`config.mk`:
```
export PLATFORM = ihp-sg13g2
export DESIGN_NAME = uart_tx_drv
export DESIGN_NICKNAME = d
export VERILOG_FILES = /design/src/rtl/uart_pkg.sv /design/src/rtl/uart_tx_fifo.sv /design/src/rtl/uart_tx_drv.sv
export SDC_FILE = /design/constraint.sdc
export NUM_CORES = 1
export LEC_CHECK = 0
export ABC_AREA = 0
export BUFFER_PORTS_ARGS = -buffer_cell sg13g2_buf_2
export CAP_MARGIN = 20
export CORE_AREA = 20 20 119 161
export DETAILED_ROUTE_END_ITERATION = 12
export DIE_AREA = 0 0 139 181
export PLACE_DENSITY = 0.86
export SLEW_MARGIN = 20
export SYNTH_ARGS = -nofsm -noshare
export SYNTH_HDL_FRONTEND = slang
export SYNTH_SLANG_ARGS = --single-unit
```
`constraint.sdc`:
```
create_clock -name clk -period 3.25 [get_ports clk]
set_input_delay 0.1625 -clock clk [delete_from_list [all_inputs] [get_ports clk]]
set_output_delay 0.1625 -clock clk [all_outputs]
set_load 0.03 [all_outputs]
```
`src/rtl/uart_pkg.sv`:
```
// Shared UART definitions: transmitter FSM states, oversample factor and frame length.
// Also used by the UART monitor.
package uart_pkg;

  localparam int unsigned OVERSAMPLE = 16;
  localparam int unsigned FRAME_BITS = 10;

  typedef enum logic [1:0] {
    IDLE,
    START,
    DATA,
    STOP
  } tx_state_e;

  // Divider reload value for a 16x oversample tick.
  function automatic logic [31:0] cycle_cnt(input int unsigned fcpu, input int unsigned baud);
    return 32'(fcpu / (baud * OVERSAMPLE) - 32'd1);
  endfunction

endpackage

```
`src/rtl/uart_tx_fifo.sv`:
```
// Byte queue for the UART transmitter.
// Push and pop may occur in the same cycle. Storage is not reset.
module uart_tx_fifo #(
  parameter  int unsigned DEPTH = 4,
  localparam int unsigned PTR_W = $clog2(DEPTH),
  localparam int unsigned CNT_W = $clog2(DEPTH) + 1
) (
  input  logic             clk,
  input  logic             rst_b,
  input  logic             push,
  input  logic [7:0]       push_data,
  input  logic             pop,
  output logic [7:0]       pop_data,
  output logic [CNT_W-1:0] cnt,
  output logic             full,
  output logic             empty
);

  logic [7:0]       mem [DEPTH];
  logic [PTR_W-1:0] wr_ptr;
  logic [PTR_W-1:0] rd_ptr;

  // Pointers wrap naturally because DEPTH is a power of two.
  always_ff @(posedge clk) begin
    if (!rst_b) begin
      wr_ptr <= '0;
      rd_ptr <= '0;
      cnt    <= '0;
    end else begin
      if (push) wr_ptr <= wr_ptr + PTR_W'(1);
      if (pop)  rd_ptr <= rd_ptr + PTR_W'(1);
      case ({push, pop})
        2'b10:   cnt <= cnt + CNT_W'(1);
        2'b01:   cnt <= cnt - CNT_W'(1);
        default: cnt <= cnt;
      endcase
    end
  end

  always_ff @(posedge clk) begin
    if (push) mem[wr_ptr] <= push_data;
  end

  assign pop_data = mem[rd_ptr];
  assign full     = (cnt == CNT_W'(DEPTH));
  assign empty    = (cnt == '0);

endmodule

```
`src/rtl/uart_tx_drv.sv`:
```
// Buffered 8N1 UART transmitter.
// A free-running 16x tick divider paces the shift FSM.
module uart_tx_drv
  import uart_pkg::*;
#(
  parameter  int unsigned FCPU       = 3072000,
  parameter  int unsigned BAUD       = 19200,
  parameter  int unsigned FIFO_DEPTH = 4,
  localparam int unsigned CNT_W      = $clog2(FIFO_DEPTH) + 1
) (
  input  logic             clk,
  input  logic             rst_b,
  input  logic [7:0]       tx_data,
  input  logic             tx_valid,
  output logic             tx_ready,
  output logic             sout,
  output logic             busy,
  output logic [CNT_W-1:0] fifo_cnt
);

  localparam logic [31:0] CYCLE_CNT = cycle_cnt(FCPU, BAUD);
  localparam logic [3:0]  LAST_TICK = 4'(OVERSAMPLE - 1);

  logic [31:0] div_q;
  logic        tick;
  tx_state_e   state_q, state_n;
  logic [3:0]  tick_q, tick_n;
  logic [2:0]  bit_q, bit_n;
  logic [7:0]  shift_q, shift_n;
  logic        sout_q, sout_n;
  logic        push, pop;
  logic        fifo_full, fifo_empty;
  logic [7:0]  fifo_data;

  // Oversample divider; never resynchronised to traffic.
  always_ff @(posedge clk) begin
    if (!rst_b)    div_q <= CYCLE_CNT;
    else if (tick) div_q <= CYCLE_CNT;
    else           div_q <= div_q - 32'd1;
  end

  assign tick     = (div_q == '0);
  assign tx_ready = !fifo_full;
  assign push     = tx_valid && tx_ready;

  uart_tx_fifo #(
    .DEPTH (FIFO_DEPTH)
  ) u_fifo (
    .clk       (clk),
    .rst_b     (rst_b),
    .push      (push),
    .push_data (tx_data),
    .pop       (pop),
    .pop_data  (fifo_data),
    .cnt       (fifo_cnt),
    .full      (fifo_full),
    .empty     (fifo_empty)
  );

  always_ff @(posedge clk) begin
    if (!rst_b) begin
      state_q <= IDLE;
      tick_q  <= '0;
      bit_q   <= '0;
      shift_q <= '0;
      sout_q  <= 1'b1;
    end else begin
      state_q <= state_n;
      tick_q  <= tick_n;
      bit_q   <= bit_n;
      shift_q <= shift_n;
      sout_q  <= sout_n;
    end
  end

  // Frame sequencing; sout is registered from the next-state view.
  always_comb begin
    state_n = state_q;
    tick_n  = tick_q;
    bit_n   = bit_q;
    shift_n = shift_q;
    pop     = 1'b0;
    sout_n  = 1'b1;
    if (tick) begin
      case (state_q)
        IDLE: begin
          if (!fifo_empty) begin
            pop     = 1'b1;
            shift_n = fifo_data;
            tick_n  = '0;
            state_n = START;
          end
        end
        START: begin
          tick_n = tick_q + 4'd1;
          if (tick_q == LAST_TICK) begin
            bit_n   = '0;
            state_n = DATA;
          end
        end
        DATA: begin
          tick_n = tick_q + 4'd1;
          if (tick_q == LAST_TICK) begin
            if (bit_q == 3'd7) state_n = STOP;
            else               bit_n   = bit_q + 3'd1;
          end
        end
        STOP: begin
          tick_n = tick_q + 4'd1;
          if (tick_q == LAST_TICK) begin
            if (!fifo_empty) begin
              pop     = 1'b1;
              shift_n = fifo_data;
              state_n = START;
            end else begin
              state_n = IDLE;
            end
          end
        end
        default: state_n = IDLE;
      endcase
    end
    case (state_n)
      START:   sout_n = 1'b0;
      DATA:    sout_n = shift_n[bit_n];
      default: sout_n = 1'b1;
    endcase
  end

  assign sout = sout_q;
  assign busy = (state_q != IDLE) || !fifo_empty;

endmodule

```
# ---- Word-level counts from Yosys, hierarchy flattened
# Memories as Yosys holds them, arrays and structs flattened. A register that Yosys moved wholly into a read port is not among the register bits.
# Index checks and enable logic that the tools add are counted.
dict set report totals {
  register_bits 57
  ramBits 32
  inputBits 11
  out_inout_bits 6
  word_cells 73
  n_memories 1
}
# name words width rd rd_clocked_by_memory_dff write_ports line
set memory_table {}
lappend memory_table {u_fifo.mem 4 8 1 1 1 uart_tx_fifo.sv:19} ;# logic [7:0] mem [DEPTH];
dict set report classes {
  add_sub_neg 7
  order_cmp 1
  eq_ne 11
  n_mux 31
  n_bitwise 1
  n_reduce_logical 12
}
# cell count
set ops {}
lappend ops {{$logic_not A32 Y1} 1}
lappend ops {{$sub A32 B1 Y32 const B} 1}
lappend ops {{$mux W8} 3}
lappend ops {{$mux W2} 8}
lappend ops {{$pmux W8 S2} 1}
lappend ops {{$mux W3} 4}
lappend ops {{$pmux W3 S2} 2}
lappend ops {{$eq A2 B2 Y1 const B} 4}
lappend ops {{$pmux W2 S4} 1}
lappend ops {{$pmux W4 S2} 1}
lappend ops {{$mux W1} 7}
lappend ops {{$add A3 B1 Y3 const B} 2}
lappend ops {{$eq A2 B1 Y1 const B} 3}
lappend ops {{$eq A3 B3 Y1 const B} 2}
lappend ops {{$add A2 B1 Y2 const B} 2}
lappend ops {{$add A4 B1 Y4 const B} 1}
lappend ops {{$eq A4 B4 Y1 const B} 1}
lappend ops {{$lt A3 B4 Y1 const B} 1}
lappend ops {{$mux W4} 1}
lappend ops {{$pmux W1 S2} 2}
lappend ops {{$reduce_bool A2 Y1} 2}
lappend ops {{$bmux W1 S3} 1}
lappend ops {{$logic_not A3 Y1} 1}
lappend ops {{$reduce_or A3 Y1} 1}
lappend ops {{9 further kinds} 10}

# ---- Logic depth before layout (Yosys ltp)
# Gate-level depths: netlist (run 1).
dict set report logic_depth {
  depth_word 8
  mapped_depth 11
  mapped_depth_nobuf 8
}

# ---- Hierarchy
# A second synthesis (run 1) with hierarchy kept.
dict set report unflattened {
  hier_cells 427
  area_unflattened_um2 8376.9
}
# module n_inst cells_each area_each_um2 seq_area_each_um2
set by_module_without_submodules {}
lappend by_module_without_submodules {uart_tx_drv 1 305 5007.6 2449.4}
lappend by_module_without_submodules {uart_tx_fifo 1 122 3369.3 2008.5}

# ---- Worst setup path before layout (run 1)
# Ideal clock, no wire load.
dict set report synth_timing {
  path_kind {register to register}
  startpoint {register div_q[0]}
  endpoint {register sout_q, in the netlist sout}
  arrival_ns 1.586
  slack_ns 1.539
  path_stages_with_launch 11
  path_buffers 2
  synth_period_minus_slack_ns 1.711
  cell_sequence {dfrbpq_1 > nor4_2 > and4_1 > buf_2 > nand3_1 > buf_2 > nor3_2 > mux4_1 > mux2_1 > nor3_1 > nor4_2}
}
dict set report synth_between {
  elab_chain_len 5
  word_cells_on_any_way 9
}
# item line
set synth_rtl {}
lappend synth_rtl {{start: declaration} uart_tx_drv.sv:24} ;# logic [31:0] div_q;
lappend synth_rtl {{start signal: assignment} uart_tx_drv.sv:39} ;# else div_q <= div_q - 32'd1;
lappend synth_rtl {{$logic_not A32 Y1 *} uart_tx_drv.sv:42} ;# assign tick = (div_q == '0);
lappend synth_rtl {{$mux W8 / $mux W3 (equally long branches)} uart_tx_drv.sv:84} ;# if (tick) begin
lappend synth_rtl {{$bmux W1 S3} uart_tx_drv.sv:125} ;# DATA: sout_n = shift_n[bit_n];
lappend synth_rtl {{$mux W1 (implied by the code)} uart_tx_drv.sv:125}
lappend synth_rtl {{$pmux W1 S2 *} uart_tx_drv.sv:123} ;# case (state_n)
lappend synth_rtl {{end signal: assignment} uart_tx_drv.sv:72} ;# sout_q <= sout_n;
lappend synth_rtl {{end: declaration} uart_tx_drv.sv:30} ;# logic sout_q, sout_n;
# Every way passes the cells marked *; elsewhere a longest branch is shown, timed or not. The select of a mux whose other input is x is not followed.
# A chain may end at the register's enable or synchronous reset.

# ---- Final worst setup path (run 1)
# Same ends and word-level chain as after synthesis.

==> flow_summary.toml, run 1 <==
[run_status]
status = "finished with violations"
violations = "max-fanout violations"

[placed_design]
gp_congestion = 0.4724
numPortBuffers = 16
hpwl_um = 8894
place_ws_ns = 1.079

[global_route]
grt_overflow = 0
grt_pass1_wl_um = 18940
antenna_found_initial = 0
grt_pass1_vias = 3034
grt.total_usage = 0.06608
grt_start_max_net_pins = 17

[cells_and_area]
diodes = 0
fin_util = 0.6806
nNetsFinal = 528
final_layout_size_suffix_gt1_frac = 0.07692
area_growth_syn_to_layout_pct = 13.90

[flow_run]
maxCapViolations = 0

[floorplanning]
ioPinCount = 17
num_tap_cells = 0
core_area_sq_um = 13390
fp.dieW_um = 139
start_util = 0.5976
row_count = 36
die_area_sq_um = 25160
die_h_um = 181

[cts]
cts_setup_buffers = 0
clk_pin_slew_ns = 0.04
cts_tree = "built"
ctsHoldBuffers = 0
htree_levels = 4
cts_made_buffers = 17
cts_resized = 0
clockRootBuffer = "buf_4"
cts_buffer_depth = 2
clock_latency_ns = 0.34
tritoncts_num_sinks = 91

[critical_path]
cp.required_ns = 3.46
worstSetupEndpointType = "flip-flop"
worstPathMaxFanout = 7
start_kind = "flip-flop"
cp.arrival_ns = 2.41
r2r_cells = 9
criticalPathCategory = "flip-flop to flip-flop"

[hold_path]
hold_path_depth = 3
hp-class = "primary input to flip-flop"

[sta]
rsz0062_at_grt = "false"
finalClockSkew_ns = 0.01283
max_clock_freq_mhz = 454.3
post-route-min-period_ns = 2.201
slew_viol_final = 0
relSlewSlack = 0.6630
tightest_slew_ns = 0.8450
finalSetupTns_ns = 0
finalSetupViolations = 0
hold_viol_final = 0
timing.final.crit_share = 0.6773
setup_slack_ns = 1.049
drv_fanout = 1

[routing]
viasPerCell = 5.808
wl_um = 11460
drc = 0
wl_per_cell_um = 22.03
first_pass_iters = 4
drt-initial-drc-count = 172
num_vias = 3020
ant_nets = 0

[yosys]
synth_top_area_share = 0.5572
synthTopCellsByCount = "dfrbpq_1 (91), nor2_1 (41), mux2_1 (35)"
syn_inst = 405
ys_types = 30
yosys_most_used_dff = "dfrbpq_1"
yosysSeqAreaShare = 0.5572
ys_ff_latch = 91
syn_area_sq_um = 8002
synth_top_cell_by_area = "dfrbpq_1"
ys_warn_count = 1
synth.most_common_cell = "dfrbpq_1"
synthTopCellsByArea = "dfrbpq_1 (56%), mux2_1 (7.9%), mux4_1 (4.8%), nor2_1 (3.7%), a21oi_1 (2.9%)"
avgSynthCellArea_sq_um = 19.76

[power_and_ir_drop]
peakVddDrop_v = 0.004467
total_power_uw = 2683
p_leak_uw = 0.3196
p_per_area_nw_per_um2 = 294.4
-- final cells by class --
cell class	instances	area (sq um)
clock inverter	5	27.22
sequential	91	4458
tie	91	660.4
clock buffer	17	391.9
fill	600	4277
timing repair buffer	29	239.5
inverter	10	54.43
multi-input combinational	277	3282
-- metrics by stage --
| stage | instances | hold slack, ns | instance area (sq um) |
|---|---|---|---|
| CTS | 520 | 0.02108 | 9114 |
| finish | 520 | 0.03071 | 9114 |
| detailed placement | 498 | 0.2901 | 8695 |
| global route | 520 | 0.01405 | 9114 |
| floorplan | 495 | 0.2730 | 8655 |
| global placement | 498 | 0.2848 | 8695 |
-- kinds of logic after synthesis --
group           share of synthesized area
simple gates                       0.1821
flops                              0.5572
compound gates                    0.06121
mux                                0.1270
buf+inv                           0.03175
xor+xnor                          0.03991
other cells                     0.0009070
-- routing by layer --
layer,vias to the layer above,wire (um),part of all wire,track usage
Metal5,-,0,0,0
Metal3,61,3684,0.32,0.07904
Metal1,1629,-,-,-
Metal4,0,331,0.029,0
Metal2,1330,7441,0.65,0.2004
-- cells in the final DEF, fill, tap and decap left out, types with 8 or more instances in the layout --
cell,netlist,routed
nor2_1,41,41
dfrbpq_1,91,91
xor2_1,9,9
nor3_1,16,16
nor2b_1,14,14
buf_8,0,16
tiehi,1,91
nand2b_1,10,10
o21ai_1,19,19
nand3_1,8,8
buf_2,6,16
inv_1,10,15
mux2_1,35,35
xnor2_1,13,13
a21oi_1,26,26
nand2_1,30,30
buf_1,20,13
mux4_1,10,10
-- where the power goes --
part | switching [uW] | total [uW] | internal, uW
logic | 116 | 251 | 135
registers | 67.6 | 1790 | 1720
clock network | 266 | 642 | 376
total | 450 | 2680 | 2230
-- path summary, 6_finish.rpt --
kind | endpoint | slack [ns] | from
hold reg to reg | shift_q[4] | 0.30 | shift_q[4]
hold / removal | div_q[31] | 0.03 | rst_b
setup / recovery | sout | 1.05 | div_q[0]
setup reg to reg | sout | 1.05 | div_q[0]
-- worst max-delay path, cell delays in order, from the launching register on --
cell and delay [ns]:
dfrbpq_1 0.22, nor4_2 0.27, and4_1 0.27, nand3_1 0.26
nor3_2 0.26, buf_1 0.22, mux4_1 0.27, mux2_1 0.12
nor3_1 0.11, nor4_2 0.07
-- state kept, by name, summed over array words and instances (netlist names), 3 cells and up, named ones only --
name        cells
shift_q         8
tick_q          4
bit_q           3
u_fifo.mem     32
div_q          32
u_fifo.cnt      3
(Power assumes the default switching activity.)
==> inputs of run 2 (changes only) <==
ABC_AREA = 1   (was 0)
PLACE_DENSITY = 0.85   (was 0.86)
clock period = 2.11 ns   (was 3.25 ns; I/O delays follow)
==> run 2 against run 1 <==
Effect of this change:
- first-iteration DRC count down 8.7%
- die area is the same
- combinational power is 46% higher
- the flow finishes with violations (max-fanout violations, negative setup slack)
- register-to-register slack got worse by 1.1 ns
- largest cell class unchanged
- non-clock buffer count rose by 41
- worst hold slack better by 0.089 ns
- highest routed layer unchanged
- synthesized cell count increased by 30%
- sequential share of layout area is 2.4 points lower
- clock-buffer cell count is the same
==> flow_summary.toml, run 2 <==
[placed_design]
gp_congestion = 0.4734
numPortBuffers = 16
dpl_cell_area_sq_um = 8836
hpwl_um = 9465

[yosys]
yosysSeqAreaShare = 0.5611
ys_ff_latch = 91
synth_top_area_share = 0.5611
syn_inst = 526
synthTopCellsByArea = "dfrbpq_1 (56%), nand2_1 (9.7%), a21oi_1 (7.8%), o21ai_1 (4.9%), inv_1 (4.9%)"
yosys_most_used_dff = "dfrbpq_1"
avgSynthCellArea_sq_um = 15.11
ys_types = 28
synthTopCellsByCount = "nand2_1 (106), dfrbpq_1 (91), inv_1 (71)"
synth.most_common_cell = "nand2_1"
syn_area_sq_um = 7945
ys_warn_count = 1
synth_top_cell_by_area = "dfrbpq_1"

[routing]
drt-initial-drc-count = 157
drc = 0
first_pass_iters = 4
wl_per_cell_um = 18.08
ant_nets = 0
wl_um = 12480
viasPerCell = 5.425
num_vias = 3743

[critical_path]
cp.depth = 15
worstPathMaxFanout = 5
cp_num_buf_inv = 1
start_kind = "flip-flop"
slowest_stage = "nor3_2"
cpMostUsedCell = "nand4_1"
r2r_cells = 15
cp.required_ns = 2.33
rr_startpoint = "div_q[0]"
cp.arrival_ns = 2.33
cpPeakStageDelay_ns = 0.20
worstSetupEndpointType = "flip-flop"
path_cells = "nor2_2 > nand4_1 > nor3_2 > nand4_1 > nor3_2 > nand4_1 > nor3_2 > buf_1 > nand4_1 > nand2_1 > nand2b_1 > nand3_1 > nand3_1 > nand3_1 > nand2_1"
cpLargestDelayFamily = "simple AND/OR/NAND/NOR gates"
worstSetupStartpoint = "div_q[0]"
criticalPathCategory = "flip-flop to flip-flop"

[flow_run]
maxCapViolations = 0

[sta]
post-route-min-period_ns = 2.112
hold_viol_final = 0
relSlewSlack = 0.8018
setup_slack_ns = -0.002164
rsz0062_at_grt = "true"
drv_fanout = 1
timing.final.crit_share = 1.001
max_clock_freq_mhz = 473.4
slew_viol_final = 0
finalSetupViolations = 1
finalClockSkew_ns = 0.005178
tightest_slew_ns = 0.4969

[cells_and_area]
nNetsFinal = 698
nFillCells = 634
final_cell_mix = "nand2_1 (101), tiehi (91), dfrbpq_1 (89)"
diodes = 0
final_common_cell = "nand2_1"
top_regs = "div_q: 32 flops, u_fifo.mem: 32 flops, shift_q: 8 flops"
fin_area_sq_um = 9582
final_layout_size_suffix_gt1_frac = 0.09130
area_growth_syn_to_layout_pct = 20.60

[hold_path]
min-delay-start = "tx_valid"
hold_path_depth = 5
hp-class = "primary input to flip-flop"

[cts]
tritoncts_num_sinks = 91
htree_levels = 4
clock_latency_ns = 0.34
cts_buffer_depth = 2
clk_pin_slew_ns = 0.04
clockRootBuffer = "buf_4"
cts_made_buffers = 17
cts_tree = "built"

[power_and_ir_drop]
p_leak_uw = 0.2890
peakVddDrop_v = 0.004399
p_per_area_nw_per_um2 = 424.7
intPower_uw = 3355
clkPwrFrac = 0.244
seqPwrFrac = 0.666
comb_power_share = 0.090
swShare = 0.1754
power_switching_uw = 713.5
total_power_uw = 4069

[global_route]
grt_overflow = 0
use_metal2 = 0.2084
grtUsagemetal4 = 0
grt_pass1_wl_um = 20630
grt_start_max_net_pins = 17
antenna_found_initial = 0
use_metal3 = 0.08628
grt.total_usage = 0.06989
busiest_layer = "Metal2"
grt_pass1_vias = 3620

[floorplanning]
die_h_um = 181
ioPinCount = 17
fp.dieW_um = 139
die_area_sq_um = 25160
start_util = 0.5934
row_count = 36
num_tap_cells = 0
core_area_sq_um = 13390

[run_status]
violations = "max-fanout violations, negative setup slack"
status = "finished with violations"
==> run 2: cell count changes after synthesis, sizes merged, moves of 24 or more <==
cell	before	now
nand2	30	108
inv	10	73
a21oi	26	68
mux2	35	0
o21ai	19	43
==> run 2: worst reg2reg max path: stages, from the launching register on <==
cell      delay [ns]
dfrbpq_2        0.19
nor2_2          0.06
nand4_1         0.17
nor3_2          0.14
nand4_1         0.17
nor3_2          0.11
nand4_1         0.17
nor3_2          0.20
buf_1           0.13
nand4_1         0.20
nand2_1         0.10
nand2b_1        0.10
nand3_1         0.07
nand3_1         0.10
nand3_1         0.06
nand2_1         0.05
==> run 2: repair_timing <==
action | in CTS | in global routing
endpoints found under the hold margin | 23 | 5
endpoints found under the setup margin | 1 | 35
setup buffers | 1 | 14
gates resized for setup | 1 | 17
pin swaps | 3 | 15
hold buffers | 7 | 2
==> run 2: cell type report <==
cell class              instances  area [sq um]  area share
tie cells                      91         660.4     0.06893
multi-input cells             343          2959      0.3088
repair buffers                 70         678.6     0.07082
clock buffers                  17         391.9     0.04090
flip-flops and latches         91          4462      0.4656
inverters                      73         402.8     0.04204
clock inverters                 5         27.22    0.002840
==> run 2: power by group through the flow <==
stage | Clock, uW | Sequential, uW | Combinational, uW
after floorplan | 0 | 2710 | 252
after detailed placement | 0 | 2730 | 341
after global routing | 1080 | 2720 | 418
final | 993 | 2710 | 367
after global placement | 0 | 2720 | 324
after CTS | 1020 | 2710 | 352
==> run 2: kinds of logic (layout without fill, tap and decap cells) <==
family,after synthesis,after routing,synth area share
other,1,91,0.0009135
AOI/OAI and AO/OA,116,116,0.1338
xor gates and xnor gates,3,3,0.005481
buffers and inverters,91,165,0.07011
and+or+nand+nor,224,224,0.2286
DFF,91,91,0.5611
==> run 2: worst paths after layout <==
check	end	slack, ns
setup / recovery	sout	-0.002
hold / removal	u_fifo.cnt[1]	0.12
setup reg to reg	sout	-0.002
hold reg to reg	flip-flop	0.29
==> run 2: metal layers <==
metal,part of all wire,vias to the layer above,routed length (um)
Metal1,-,2009,-
Metal5,0,-,0
Metal2,0.63,1624,7876
Metal4,0.043,0,532
Metal3,0.33,110,4067
==> run 2: through the flow <==
stage               hold WS [ns]  worst slack [ns]    TNS, ns  instances    util
detailed placement        0.2817          0.003670          0        644  0.6599
floorplan                 0.1926           0.09465          0        616       -
global route              0.1314           -0.1812    -0.6134        690  0.7156
global placement          0.2752           0.08829          0        644  0.6599
finish                    0.1201         -0.002164  -0.002164        690  0.7156
CTS                     0.003670           0.01854          0        674  0.7004
